## src/rtl/navic_gen_scheduler.sv

```systemverilog
// rtl/navic_gen_scheduler.sv - round-robin time-division scheduler for a shared NavIC L1 pilot code generator
// Optional invalid-PRN rejection at arbitration: NAVIC_SCHED_PRN_CHECK_EN
module navic_gen_scheduler #(
  parameter int NCH     = 4,
  parameter int EPOCH_W = 8,
  parameter int MAX_PRN = 5
) (
  input  logic                   clk,
  input  logic                   reset,
  input  logic [NCH-1:0]         req,
  input  logic [6*NCH-1:0]       prn_flat,
  input  logic [EPOCH_W*NCH-1:0] dwell_flat,
  input  logic                   epoch_in,
  output logic [NCH-1:0]         gnt,
  output logic [NCH-1:0]         done,
  output logic [NCH-1:0]         err,
  output logic [5:0]             gen_prn,
  output logic                   gen_rst,
  output logic                   gen_ena,
  output logic                   busy
);

  localparam int PW = (NCH > 1) ? $clog2(NCH) : 1;

  typedef enum logic [1:0] {
    S_IDLE = 2'd0,
    S_LOAD = 2'd1,
    S_RUN  = 2'd2,
    S_DONE = 2'd3
  } state_t;

  state_t               state;
  state_t               nxt_state;

  logic [PW-1:0]        ptr;
  logic [PW-1:0]        win_q;
  logic [EPOCH_W-1:0]   dwell_q;
  logic [EPOCH_W-1:0]   ep_cnt;

  logic [PW-1:0]        nxt_ptr;
  logic [PW-1:0]        nxt_win;
  logic [EPOCH_W-1:0]   nxt_dwell;
  logic [EPOCH_W-1:0]   nxt_cnt;
  logic [NCH-1:0]       nxt_gnt;
  logic [NCH-1:0]       nxt_done;
  logic [NCH-1:0]       nxt_err;
  logic [5:0]           nxt_gen_prn;
  logic                 nxt_gen_rst;
  logic                 nxt_gen_ena;
  logic                 nxt_busy;

  logic [5:0]           prn_arr   [NCH];
  logic [EPOCH_W-1:0]   dwell_arr [NCH];

  logic                 found;
  logic [PW-1:0]        win;
  logic [PW-1:0]        idx;
  int                   sum;

  logic [5:0]           cand_prn;
  logic [EPOCH_W-1:0]   cand_dwell;
  logic                 prn_bad;
  logic [NCH-1:0]       win_onehot;
  logic [NCH-1:0]       cur_onehot;
  logic                 last_epoch;

  // Unpack the flat per-channel buses into indexable arrays
  for (genvar i = 0; i < NCH; i++) begin : g_unpack
    assign prn_arr[i]   = prn_flat[6*i +: 6];
    assign dwell_arr[i] = dwell_flat[EPOCH_W*i +: EPOCH_W];
  end

  // Round-robin search starting one past the last granted channel
  always_comb begin
    found = 1'b0;
    win   = '0;
    idx   = '0;
    sum   = 0;
    for (int k = 1; k <= NCH; k++) begin
      sum = int'(ptr) + k;
      if (sum >= NCH) sum = sum - NCH;
      idx = PW'(sum);
      if (!found && req[idx]) begin
        found = 1'b1;
        win   = idx;
      end
    end
  end

  assign cand_prn   = prn_arr[win];
  assign cand_dwell = (dwell_arr[win] == '0) ? EPOCH_W'(1) : dwell_arr[win];
  assign win_onehot = {{(NCH-1){1'b0}}, 1'b1} << win;
  assign cur_onehot = {{(NCH-1){1'b0}}, 1'b1} << win_q;
  assign last_epoch = epoch_in && (ep_cnt == (dwell_q - EPOCH_W'(1)));

`ifdef NAVIC_SCHED_PRN_CHECK_EN
  assign prn_bad = (cand_prn == 6'd0) || (cand_prn > 6'(MAX_PRN));
`else
  assign prn_bad = 1'b0;
`endif

  // State register and registered outputs
  always_ff @(posedge clk) begin
    if (reset) begin
      state   <= S_IDLE;
      ptr     <= PW'(NCH - 1);
      win_q   <= '0;
      dwell_q <= EPOCH_W'(1);
      ep_cnt  <= '0;
      gnt     <= '0;
      done    <= '0;
      err     <= '0;
      gen_prn <= 6'd1;
      gen_rst <= 1'b1;
      gen_ena <= 1'b0;
      busy    <= 1'b0;
    end else begin
      state   <= nxt_state;
      ptr     <= nxt_ptr;
      win_q   <= nxt_win;
      dwell_q <= nxt_dwell;
      ep_cnt  <= nxt_cnt;
      gnt     <= nxt_gnt;
      done    <= nxt_done;
      err     <= nxt_err;
      gen_prn <= nxt_gen_prn;
      gen_rst <= nxt_gen_rst;
      gen_ena <= nxt_gen_ena;
      busy    <= nxt_busy;
    end
  end

  // Next-state and next-output logic; defaults describe an idle, reset generator
  always_comb begin
    nxt_state   = state;
    nxt_ptr     = ptr;
    nxt_win     = win_q;
    nxt_dwell   = dwell_q;
    nxt_cnt     = ep_cnt;
    nxt_gnt     = gnt;
    nxt_done    = '0;
    nxt_err     = '0;
    nxt_gen_prn = gen_prn;
    nxt_gen_rst = 1'b1;
    nxt_gen_ena = 1'b0;
    nxt_busy    = 1'b0;

    unique case (state)
      S_IDLE: begin
        nxt_gnt = '0;
        if (found && prn_bad) begin
          // Rejected requester still advances the pointer so others get a turn
          nxt_err = win_onehot;
          nxt_ptr = win;
        end else if (found) begin
          nxt_state   = S_LOAD;
          nxt_ptr     = win;
          nxt_win     = win;
          nxt_dwell   = cand_dwell;
          nxt_cnt     = '0;
          nxt_gnt     = win_onehot;
          nxt_gen_prn = cand_prn;
          nxt_busy    = 1'b1;
        end
      end

      S_LOAD: begin
        nxt_state   = S_RUN;
        nxt_gen_rst = 1'b0;
        nxt_gen_ena = 1'b1;
        nxt_busy    = 1'b1;
      end

      S_RUN: begin
        if (last_epoch) begin
          // Completion takes priority over a simultaneous request drop
          nxt_state = S_DONE;
          nxt_done  = cur_onehot;
          nxt_gnt   = '0;
          nxt_busy  = 1'b1;
        end else if (!req[win_q]) begin
          nxt_state = S_IDLE;
          nxt_gnt   = '0;
        end else begin
          if (epoch_in) nxt_cnt = ep_cnt + EPOCH_W'(1);
          nxt_gen_rst = 1'b0;
          nxt_gen_ena = 1'b1;
          nxt_busy    = 1'b1;
        end
      end

      S_DONE: begin
        nxt_state = S_IDLE;
        nxt_gnt   = '0;
      end

      default: begin
        nxt_state = S_IDLE;
        nxt_gnt   = '0;
      end
    endcase
  end

endmodule

```

## config.mk

```make
export PLATFORM = ihp-sg13g2
export DESIGN_NAME = navic_gen_scheduler
export DESIGN_NICKNAME = d
export VERILOG_FILES = /design/src/rtl/navic_gen_scheduler.sv
export SDC_FILE = /design/constraint.sdc
export NUM_CORES = 1
export LEC_CHECK = 0
export ABC_AREA = 1
export BUFFER_PORTS_ARGS = -buffer_cell sg13g2_buf_1
export CELL_PAD_IN_SITES_DETAIL_PLACEMENT = 2
export CELL_PAD_IN_SITES_GLOBAL_PLACEMENT = 2
export CORE_ASPECT_RATIO = 0.9
export CORE_MARGIN = 18
export CORE_UTILIZATION = 32
export DETAILED_ROUTE_END_ITERATION = 6
export PLACE_DENSITY = 0.9
export SYNTH_ARGS = -nofsm -noshare
export SYNTH_HDL_FRONTEND = slang
export SYNTH_SLANG_ARGS = --single-unit
```

## constraint.sdc

```tcl
create_clock -name clk -period 1.8 [get_ports clk]
set_clock_uncertainty 0.05 [all_clocks]
set_input_delay 0.09 -clock clk [delete_from_list [all_inputs] [get_ports clk]]
set_output_delay 0.09 -clock clk [all_outputs]
set_load 0.01 [all_outputs]
```

-- Yosys cells after proc, flatten, opt, wreduce, memory -nomap -nowiden
Cells that the tools add are included.
- register bits after elaboration: 39
- bits in writable memories: 0
- word-level logic and storage cells: 112
- ROM bits: 0
- latch bits: 0
- memories: 0
- input port bits: 63
- output and inout port bits: 21
- multiply operators: 0
- mux-type cells: 51
- bitwise gates (word level): 3
- $add $sub $neg: 10
- divide/modulo/power cells: 0
- $lt $le $gt $ge: 10
- reductions and logical operators: 16
- equal/unequal tests: 9
- shift operators: 2
- operator list (kind ; number):
    $mux W8 ; 7
    $mux W2 ; 11
    $bmux W8 S2 ; 1
    $pmux W8 S2 ; 1
    $lt A2 B3 Y1 const B ; 5
    $mux W1 ; 15
    $bmux W6 S2 ; 1
    $ge A3 B3 Y1 const B ; 4
    $mux W4 ; 3
    $mux W6 ; 2
    $pmux W4 S3 ; 1
    $bmux W1 S2 ; 5
    $add A8 B1 Y8 const B ; 1
    $eq A8 B8 Y1 ; 1
    $logic_not A8 Y1 ; 1
    $ne A2 B2 Y1 const B ; 4
    $pmux W2 S4 ; 1
    $shl A1 B2 Y4 const A ; 2
    $sub A2 B1 Y2 const B ; 4
    $sub A8 B1 Y8 const B ; 1
    $add A2 B2 Y3 const B ; 2
    $reduce_and A2 Y1 ; 3
    $reduce_and A5 Y1 ; 1
    $add A2 B3 Y4 const B ; 1
    other kinds (15) ; 23

-- Logic depth before layout (Yosys ltp)
Gate-level depths: netlist (run 1).
- depth in word-level cells: 21
- gate-level depth with buffers: 19
- gate-level depth less buffers: 17

-- Worst setup path before layout (run 1)
Ideal clock, no wire load.
- kind: register to register
- from: register ptr[0]
- to: register dwell_q[0]
- setup time: 0.121 ns
- stages on the path, launching flop included: 20
- path buffers: 3
- data required time: 1.629 ns
- path slack: 0.297 ns
- arrival: 1.332 ns
- clock period less this slack: 1.503 ns
- path through: dfrbpq_1 buf_16 nand2_1 nand2_1 nor2_1 nor2_2 nand2_2 nor2_2 inv_1 nand2_2 buf_8 nor2_2 buf_8 nand2_2 nand2_2 nor2_2 nand2_1 nor2_2 nand2_1 a21oi_2
- longest elaborated chain between the ends: 21
- elaborated cells on any way between the ends: 45
- those cells by class: add/sub (8); order compare (4); mux (24); bitwise (1); reduce/logical (8)
- ends and longest elaborated chain (item ; RTL line ; text):
    from (decl) ; 35 ; logic [PW-1:0] ptr;
    from (signal assigned) ; 106 ; ptr <= PW'(NCH - 1);
    from (signal assigned) ; 119 ; ptr <= nxt_ptr;
    $add A2 B1 Y3 ; 80 ; sum = int'(ptr) + k;
    $ge A3 B3 Y1 or $sub A2 B1 Y2 (tied branches) ; 81 ; if (sum >= NCH) sum = sum - NCH;
    $mux W2 ; 81 ;
    $bmux W1 S2 ; 83 ; if (!found && req[idx]) begin
    $mux W1 (implied by the code) ; 83 ;
    $mux W1 ; 83 ;
    $logic_not A1 Y1 ; 83 ;
    $logic_and A1 B1 Y1 ; 83 ;
    [4 not listed] ; - ;
    $logic_not A1 Y1 ; 83 ;
    $logic_and A1 B1 Y1 ; 83 ;
    $mux W2 ; 83 ;
    $not A2 Y3 (implied by the code) ; 91 ; assign cand_dwell = (dwell_arr[win] == '0) ? EPOCH_W'(1) : dwell_arr[win];
    $bmux W8 S2 ; 91 ;
    $mux W8 (implied by the code) (2 in a row) ; 91 ;
    $logic_not A8 Y1 ; 91 ;
    $mux W8 ; 91 ;
    to (signal assigned) ; 121 ; dwell_q <= nxt_dwell;
    to (decl) ; 37 ; logic [EPOCH_W-1:0] dwell_q;
Several ways; a longest one is shown, not always the timed one. The select of a mux whose other input is x is not followed.
A chain may end at the register's enable or synchronous reset.

-- Worst setup path after layout (run 1)
Same ends and word-level chain as after synthesis.

==> run summary, run 1 <==
status: finished with violations
violated checks: negative setup slack
post-synth cell types: 32
Post-DP HPWL: 12200 um
antenna violations before repair: 0
CP Launch Point: ptr[0]
vias per std cell: 5.55
Site Rows: 31
critical path data arrival time: 1.89 ns
Rel. slew slack: 0.904
final-report hold violation count: 0
global-route wire length before repair: 22700 um
H-tree levels: 3
CP max FO: 7
HP Class: input pin to flip-flop
nets: 633
most frequent cells in the layout: 114 x buf_1, 89 x nand2_1, 39 x tiehi
FF-to-FF End: dwell_q[0]
Initial Util: 0.329
share of cells above drive strength 1: 0.160
placed insts: 531
Core Area: 15600 um^2
First-pass DRT Iterations: 4
worst reg2reg setup slack: -0.03 ns
Metal2 Use GR: 0.187
first-iteration detailed-routing DRC count: 139
GRT Total Usage: 0.0762
Reg clk slew, reported paths: 0.05 ns
maximum vdd ir drop: 12900 uV
nature of the critical path startpoint: flip-flop
via count: 3157
YS warnings: 1
most common cell after layout, fill and taps aside: buf_1
clk root buf: buf_4
PortBufs: 79
Metal3 Routed Length: 7020 um
grt Metal4 use: 0
pins over their fanout limit: 0
total grt overflow: 0
routability cong.: 0.622
Top FF cell, synth: dfrbpq_1
cell accounting for the most synthesized area: dfrbpq_1
kind of end point of the critical path: flip-flop
die width: 169 um
routed wl Metal4: 289 um
crit path capture: dwell_q[0]
synthesized area: 5130 um^2
final WL: 15700 um
number of buffers created by CTS: 9
mean post-synth cell area: 12.7 um^2
Cells after Synth: 403
max_cap viols: 0
clock latency on the worst-skew pair: 0.23 ns
die area: 26500 um^2
Layout Utilization: 0.414
routed len/inst: 27.6 um
Synth area leaders: dfrbpq_1 37%, nand2_1 14%, nand2_2 6.4%
reg2reg path depth: 18
Power Density: 723 nW/um^2
# clock sinks: 39
tapcell count: 0
Residual DRC: 0
top cell type's share of synthesized area: 0.372
kind of critical path: flip-flop to flip-flop
area grow syn2layout: 25.6%
number of diodes: 0
flops & latches, synth: 39
FF-to-FF Start: ptr[0]
global route hottest layer: Metal2
RSZ-0062 raised after global routing: yes
Die Y: 156 um
post-place setup slack: -0.0715 ns
Post-DRT Antenna Nets: 0
CP required: 1.86 ns
CTS tree: done
Period minus WS final: 1.83 ns
ratio of final minimum period to clock period: 1.02
static leakage: 575 nW
fin cells: 569
Max Slew Vio Count: 0
setup ws final: -0.0332 ns
sequential area share after synthesis: 0.372
grt Metal3 use: 0.125
vias in the first global route: 3432
Power, Total: 4.66 mW
Slew @ Worst Pin: 0.240 ns
fmax: 0.546 GHz
largest net degree at the start of global routing: 9
maximum clock insertion buffer count: 2
endpoints failing setup: 1
Ports: 84
Metal2 Wirelength: 8410 um
kinds of logic after synthesis:
group,share of synthesized area
XOR/XNOR,0.0339
AND/OR/NAND/NOR,0.394
flip-flops,0.372
AO/OA/AOI/OAI,0.118
other,0.00283
buffers and inverters,0.0789
area by class of cell:
cell class	count	area, um^2
Tie cell	43	312
Multi-Input combinational cell	311	2850
Sequential cell	39	1910
Timing Repair Buffer	130	1030
Inverter	36	201
Fill cell	1143	9140
Clock buffer	9	131
Clock inverter	1	5.44
critical path, stage by stage (launching register included):
cell and delay [ns]:
dfrbpq_2 0.22, buf_8 0.10, buf_1 0.08, nand2_2 0.06, nand2_2 0.06, nand2_2 0.08, nand3_1 0.07, buf_4 0.11
nand2_1 0.07, nand2_1 0.07, nand2_2 0.11, buf_2 0.15, nand3_1 0.06, nand2_2 0.06, nor2_2 0.10, nand2_2 0.08
nor2_2 0.07, nand2_1 0.08, a21oi_2 0.06
Yosys cell counts (4+ instances only):
| library cell | count |
|---|---|
| nor2_1 | 39 |
| nor2_2 | 16 |
| xnor2_1 | 9 |
| o21ai_1 | 24 |
| nand3_1 | 28 |
| buf_1 | 10 |
| nor3_1 | 9 |
| inv_1 | 35 |
| a21oi_1 | 23 |
| nand2_2 | 30 |
| a22oi_1 | 9 |
| nand2b_1 | 4 |
| nand2_1 | 97 |
| dfrbpq_1 | 39 |
power by group:
part	internal (mW)	switching (mW)
clock network	0.185	0.207
logic	1.03	1.68
registers	1.45	0.107
total	2.67	1.99
sequential cells by signal, summed over array words and instances (netlist names):
name     flops
ep_cnt       8
ptr          2
done         4
win_q        2
gen_prn      6
state        2
gnt          4
gen_rst      1
dwell_q      8
gen_ena      1
busy         1
metrics by stage:
step           cell area, um^2  hold slack [ns]  setup TNS, ns
2_1_floorplan             5430            0.190              0
3_5_place_dp              5990            0.233         -0.219
6_report                  6440           0.0688        -0.0332
5_1_grt                   6440           0.0552          -1.21
4_1_cts                   6170           0.0550              0
3_3_place_gp              5990            0.232              0
routing by layer:
layer / up-vias / part of all wire
Metal4: 0 / 0.018
Metal5: - / 0
Metal2: 1496 / 0.54
Metal3: 49 / 0.45
Metal1: 1612 / -
worst min path at each step:
stage | startpoint | cells after the start | to | slack (ns)
2_1_floorplan | prn_flat[18] | 2 | gen_prn[0] | 0.19
3_3_place_gp | gen_prn[1] | 2 | gen_prn[1] | 0.23
3_5_place_dp | reset | 2 | gnt[1] | 0.23
4_1_cts | prn_flat[6] | 3 | gen_prn[0] | 0.06
5_1_grt | prn_flat[18] | 3 | gen_prn[0] | 0.06
6_report | prn_flat[6] | 3 | gen_prn[0] | 0.07
timing repair:
item,CTS,global route
gates resized for setup,2,19
endpoints found under the setup margin,7,26
pin swaps,1,15
hold buffers,1,0
endpoints found under the hold margin,1,0
setup buffers,3,24
No activity file was read; power rests on OpenSTA's default activity.
==> run 2, diff against run 1 <==
ABC_AREA = unset   (was 1)
CORE_UTILIZATION = 33   (was 32)
==> run 2 against run 1 <==
- the flow now finishes without violations
- count of clock-buffer cells in the layout did not move
- flip-flop and latch count did not move
- via count fell by 28%
- sequential power fell by 15%
- fmax rose by 9.9%
- critical path type unchanged
- die area fell by 13%
- sequential share of layout area rose by 5.2 points
==> run summary, run 2 <==
clock latency on the worst-skew pair: 0.23 ns (about the same)
die area: 23100 um^2 (-13%)
number of buffers created by CTS: 9 (unchanged)
Metal2 Wirelength: 5580 um (-34%)
final WL: 11200 um (-29%)
mean post-synth cell area: 16.6 um^2 (+30%)
global-route wire length before repair: 17500 um (-23%)
Worst path depth: 8 (-10)
Period minus WS final: 1.67 ns (-0.165 ns)
maximum vdd ir drop: 6420 uV (-50%)
worst reg2reg setup slack: 0.13 ns (+0.17 ns)
critical path data arrival time: 1.73 ns (-0.16 ns)
nature of the critical path startpoint: flip-flop
Synth area leaders: dfrbpq_1 43%, mux4_1 14%, nand2_1 6.2%
routability cong.: 0.621 (-0.11%)
Rel. slew slack: 0.886 (-0.0181)
PortBufs: 79 (unchanged)
kind of end point of the critical path: flip-flop
post-synth cell types: 31 (-3.1%)
Top Registers: dwell_q: 8 flops, ep_cnt: 8 flops, gen_prn: 6 flops
Slew @ Worst Pin: 0.285 ns (+0.0453 ns)
reg2reg path depth: 8 (-10)
routed len/inst: 27.8 um (+0.52%)
total grt overflow: 0 (unchanged)
area grow syn2layout: 23.1%
number of diodes: 0 (unchanged)
routed wl Metal4: 165 um (-43%)
top sig layer: Metal5
TNS Setup: 0 ns (+0.0332 ns)
H-tree levels: 3 (unchanged)
die width: 158 um (-6.6%)
vias in the first global route: 2615 (-24%)
Post-DP HPWL: 9370 um (-23%)
Reg clk slew, reported paths: 0.05 ns (about the same)
CP required: 1.86 ns (about the same)
most common cell after layout, fill and taps aside: buf_1
pins over their fanout limit: 0 (unchanged)
Slowest cell on crit path: dfrbpq_1
sequential area share after synthesis: 0.430 (+0.0574)
Site Rows: 28 (-9.7%)
synthesized area: 4450 um^2 (-13%)
Post-CTS Setup Inserts: 0 (-3)
flops & latches, synth: 39 (unchanged)
Power Density: 410 nW/um^2 (-43%)
worst-path cell chain: or4_1 > nor4_1 > a22oi_1 > a221oi_1 > buf_2 > nor2_1 > o21ai_1 > a21oi_1
nets: 466 (-26%)
CP Launch Point: dwell_q[1]
# clock sinks: 39 (unchanged)
filler cell count: 908 (-21%)
count leader, synth: dfrbpq_1
FF-to-FF Start: dwell_q[1]
GRT Total Usage: 0.0672 (-0.00907)
ratio of final minimum period to clock period: 0.927 (-0.0918)
RSZ-0062 raised after global routing: no
CTS Hold Bufs: 0 (-1)
top cell type's share of synthesized area: 0.430 (+0.0574)
via count: 2278 (-28%)
largest net degree at the start of global routing: 9 (unchanged)
Core Area: 12900 um^2 (-17%)
YS warnings: 1 (unchanged)
Metal3 Routed Length: 5420 um (-23%)
Post-DRT Antenna Nets: 0 (unchanged)
Top FF cell, synth: dfrbpq_1
Power, Total: 2.24 mW (-52%)
WP buf/inv: 1 (-3)
status: finished clean
fmax: 0.600 GHz (+9.9%)
static leakage: 468 nW (-19%)
final-report hold violation count: 0 (unchanged)
CTS tree: done
Crit path max-delay family: compound AO/OA/AOI/OAI gates
max_cap viols: 0 (unchanged)
First-pass DRT Iterations: 4 (unchanged)
Die Y: 146 um (-6.4%)
Max Slew Vio Count: 0 (unchanged)
Initial Util: 0.344 (+0.0152)
synth cell count leaders: 39 x dfrbpq_1, 38 x nand2_1, 29 x a21oi_1, 24 x nor2_1, 16 x mux4_1
kind of critical path: flip-flop to flip-flop
crit-path max cell delay: 0.25 ns (+0.03 ns)
Ports: 84 (unchanged)
Cells after Synth: 268 (-33%)
HP Class: input pin to flip-flop
tapcell count: 0 (unchanged)
share of cells above drive strength 1: 0.0348 (-0.125)
crit path capture: gnt[2]
FF-to-FF End: gnt[2]
clk root buf: buf_4
endpoints failing setup: 0 (-1)
maximum clock insertion buffer count: 2 (unchanged)
Residual DRC: 0 (unchanged)
antenna violations before repair: 0 (unchanged)
cell accounting for the most synthesized area: dfrbpq_1
vias per std cell: 5.67 (+2.1%)
first-iteration detailed-routing DRC count: 105 (-24%)
most frequent cells in the layout: 96 x buf_1, 39 x dfrbpq_1, 39 x tiehi
CP max FO: 7 (unchanged)
hold depth: 2 (-1)
-- run 2: changes by cell type after synthesis, moves of 7 or more --
cell / change
inv_1: -26
mux4_1: +16
nand2_1: -59
nand2_2: -30
nand2b_1: +10
nand3_1: -16
nor2_1: -15
nor2_2: -16
nor4_1: +7
o21ai_1: -13
-- run 2: where the power goes --
part / internal, mW / switching, mW
registers: 1.27 / 0.0512
logic: 0.265 / 0.263
clock network: 0.185 / 0.207
total: 1.72 / 0.522
-- run 2: cell families after synthesis --
group	synth area share
AO/OA/AOI/OAI	0.107
XOR/XNOR	0.0294
buffers and inverters	0.0453
flip-flops	0.430
multiplexers	0.145
other	0.00327
AND/OR/NAND/NOR	0.240
-- run 2: per-layer routing --
layer,vias to the layer above,track usage
Metal3,28,0.117
Metal1,1210,-
Metal4,2,0.00115
Metal2,1038,0.153
Metal5,-,0
-- run 2: layout make-up --
cell class              count  area, um^2  area share
clock buffers               9         131      0.0239
clock inverters             1        5.44    0.000994
inverters                   9        49.0     0.00895
multi-input cells         201        2320       0.424
flip-flops and latches     39        1910       0.349
tie cells                  43         312      0.0570
repair buffers            100         748       0.137
-- run 2: repair_timing --
action / in CTS / in global routing
hold endpoints to repair: 0 / 0
endpoints found under the setup margin: 0 / 4
resized for setup: 0 / 1
-- run 2: how the worst min path moves through the flow --
stage	to	startpoint	slack, ns
after floorplan	ep_cnt[0]	epoch_in	0.16
after global placement	state[0]	state[0]	0.23
after CTS	gnt[0]	reset	0.03
after detailed placement	state[0]	state[0]	0.24
after global routing	gnt[0]	reset	0.04
final	gnt[0]	reset	0.03
-- run 2: stage by stage --
stage / std cells / hold WS [ns] / util / cell area (um^2) / setup slack [ns]
2_1_floorplan: 309 / 0.163 / - / 4740 / 0.338
3_3_place_gp: 392 / 0.229 / 0.414 / 5340 / 0.303
3_5_place_dp: 392 / 0.244 / 0.414 / 5340 / 0.131
4_1_cts: 402 / 0.0283 / 0.424 / 5470 / 0.111
5_1_grt: 402 / 0.0399 / 0.424 / 5470 / 0.0220
6_report: 402 / 0.0337 / 0.424 / 5470 / 0.132
==> run 3, diff against run 2 <==
PLACE_DENSITY = 0.86   (was 0.9)
==> run 3 against run 2 <==
- cell count fell by 0.25%
- combinational power is 2% lower
- first-iteration DRC count down 6.7%
- fmax is 2.4% higher
- global-route usage grew 0.065 points
- critical path depth stayed put
- critical endpoint is now ep_cnt[3]
- largest cell class unchanged
- largest power group unchanged
==> run summary, run 3 (synthesis results as in run 2) <==
ratio of final minimum period to clock period: 0.905 (-0.0219)
total grt overflow: 0 (unchanged)
Slowest cell on crit path: dfrbpq_1
Initial Util: 0.344 (unchanged)
nets: 465 (-0.21%)
Post-DP HPWL: 9340 um (-0.30%)
most common cell after layout, fill and taps aside: buf_1
Slew @ Worst Pin: 0.365 ns (+0.0797 ns)
pins over their fanout limit: 0 (unchanged)
CP required: 1.87 ns (about the same)
Ports: 84 (unchanged)
WP buf/inv: 1 (unchanged)
H-tree levels: 3 (unchanged)
filler cell count: 899 (-0.99%)
first-iteration detailed-routing DRC count: 98 (-6.7%)
Residual DRC: 0 (unchanged)
Die Y: 146 um (unchanged)
most frequent cells in the layout: 95 x buf_1, 39 x dfrbpq_1, 39 x tiehi
First-pass DRT Iterations: 4 (unchanged)
number of buffers created by CTS: 9 (unchanged)
Resize count post-CTS: 0 (unchanged)
critical path data arrival time: 1.70 ns (-0.03 ns)
maximum vdd ir drop: 5030 uV (-22%)
Max Slew Vio Count: 0 (unchanged)
Site Rows: 28 (unchanged)
Post-CTS Setup Inserts: 0 (unchanged)
fmax: 0.614 GHz (+2.4%)
TNS Setup: 0 ns (unchanged)
cell repeated most along the worst path: a21oi_1
Core Area: 12900 um^2 (unchanged)
Power, Total: 2.24 mW (-0.38%)
# clock sinks: 39 (unchanged)
Reg clk slew, reported paths: 0.05 ns (about the same)
vias in the first global route: 2586 (-1.1%)
nature of the critical path startpoint: flip-flop
kind of critical path: flip-flop to flip-flop
kind of end point of the critical path: flip-flop
routed len/inst: 27.7 um (-0.10%)
Top Registers: dwell_q: 8 flops, ep_cnt: 8 flops, gen_prn: 6 flops
vias per std cell: 5.57 (-1.8%)
Rel. slew slack: 0.855 (-0.0318)
static leakage: 470 nW (+0.32%)
maximum clock insertion buffer count: 2 (unchanged)
clock latency on the worst-skew pair: 0.24 ns (about the same)
area of the multi-input gates: 2320 um^2 (unchanged)
CTS tree: done
die width: 158 um (unchanged)
worst-path cell chain: or4_1 > nor4_1 > a21oi_1 > a221oi_1 > o21ai_1 > buf_1 > a21oi_1 > nand2b_1
routability cong.: 0.603 (-2.9%)
PortBufs: 79 (unchanged)
Period minus WS final: 1.63 ns (-0.0395 ns)
flip-flop and latch area: 1910 um^2 (unchanged)
largest net degree at the start of global routing: 9 (unchanged)
RSZ-0062 raised after global routing: no
number of diodes: 0 (unchanged)
final-report hold violation count: 0 (unchanged)
final WL: 11100 um (-0.35%)
area grow syn2layout: 22.8%
via count: 2232 (-2.0%)
antenna violations before repair: 0 (unchanged)
clk root buf: buf_4
CP max FO: 8 (+1)
status: finished clean
global-route wire length before repair: 17400 um (-0.62%)
Power Density: 410 nW/um^2 (about the same)
share of cells above drive strength 1: 0.0349 (+0.0000868)
GRT Total Usage: 0.0678 (+0.000645)
endpoints failing setup: 0 (unchanged)
CTS Hold Bufs: 0 (unchanged)
Post-DRT Antenna Nets: 0 (unchanged)
die area: 23100 um^2 (unchanged)
Crit path max-delay family: compound AO/OA/AOI/OAI gates
max_cap viols: 0 (unchanged)
crit-path max cell delay: 0.24 ns (about the same)
tapcell count: 0 (unchanged)
HP Class: input pin to flip-flop
run 3: through the flow:
stage / utilization / instance area (um^2) / setup WS [ns] / hold slack (ns) / instances
detailed placement: 0.412 / 5320 / 0.189 / 0.240 / 391
global placement: 0.412 / 5320 / 0.291 / 0.230 / 391
global route: 0.423 / 5460 / 0.0349 / 0.0526 / 401
floorplan: - / 4740 / 0.338 / 0.163 / 309
finish: 0.423 / 5460 / 0.172 / 0.0441 / 401
CTS: 0.423 / 5460 / 0.115 / 0.0565 / 401
run 3: path summary, 6_finish.rpt:
path,endpoint,from,slack [ns],cells after the start
hold reg to reg,state[0],state[0],0.25,1
setup reg to reg,ep_cnt[3],dwell_q[1],0.17,8
setup / recovery,ep_cnt[3],dwell_q[1],0.17,8
hold / removal,dwell_q[3],reset,0.04,2
run 3: report_power, final:
group / switching, mW / internal, mW / total [mW]
combinational: 0.259 / 0.262 / 0.521
sequential: 0.0510 / 1.27 / 1.32
clock: 0.206 / 0.185 / 0.391
total: 0.517 / 1.72 / 2.24
run 3: final cells by class:
| cell class | count | share of cell area |
|---|---|---|
| Sequential cell | 39 | 0.350 |
| Clock buffer | 9 | 0.0239 |
| Clock inverter | 1 | 0.000997 |
| Timing Repair Buffer | 99 | 0.134 |
| Inverter | 9 | 0.00898 |
| Multi-Input combinational cell | 201 | 0.425 |
| Tie cell | 43 | 0.0572 |
run 3: layer usage:
| metal | routed length (um) | global-route usage | vias to the layer above |
|---|---|---|---|
| Metal5 | 0 | 0 | - |
| Metal4 | 123 | 0 | 0 |
| Metal3 | 5290 | 0.114 | 20 |
| Metal2 | 5710 | 0.161 | 1002 |
| Metal1 | - | - | 1210 |
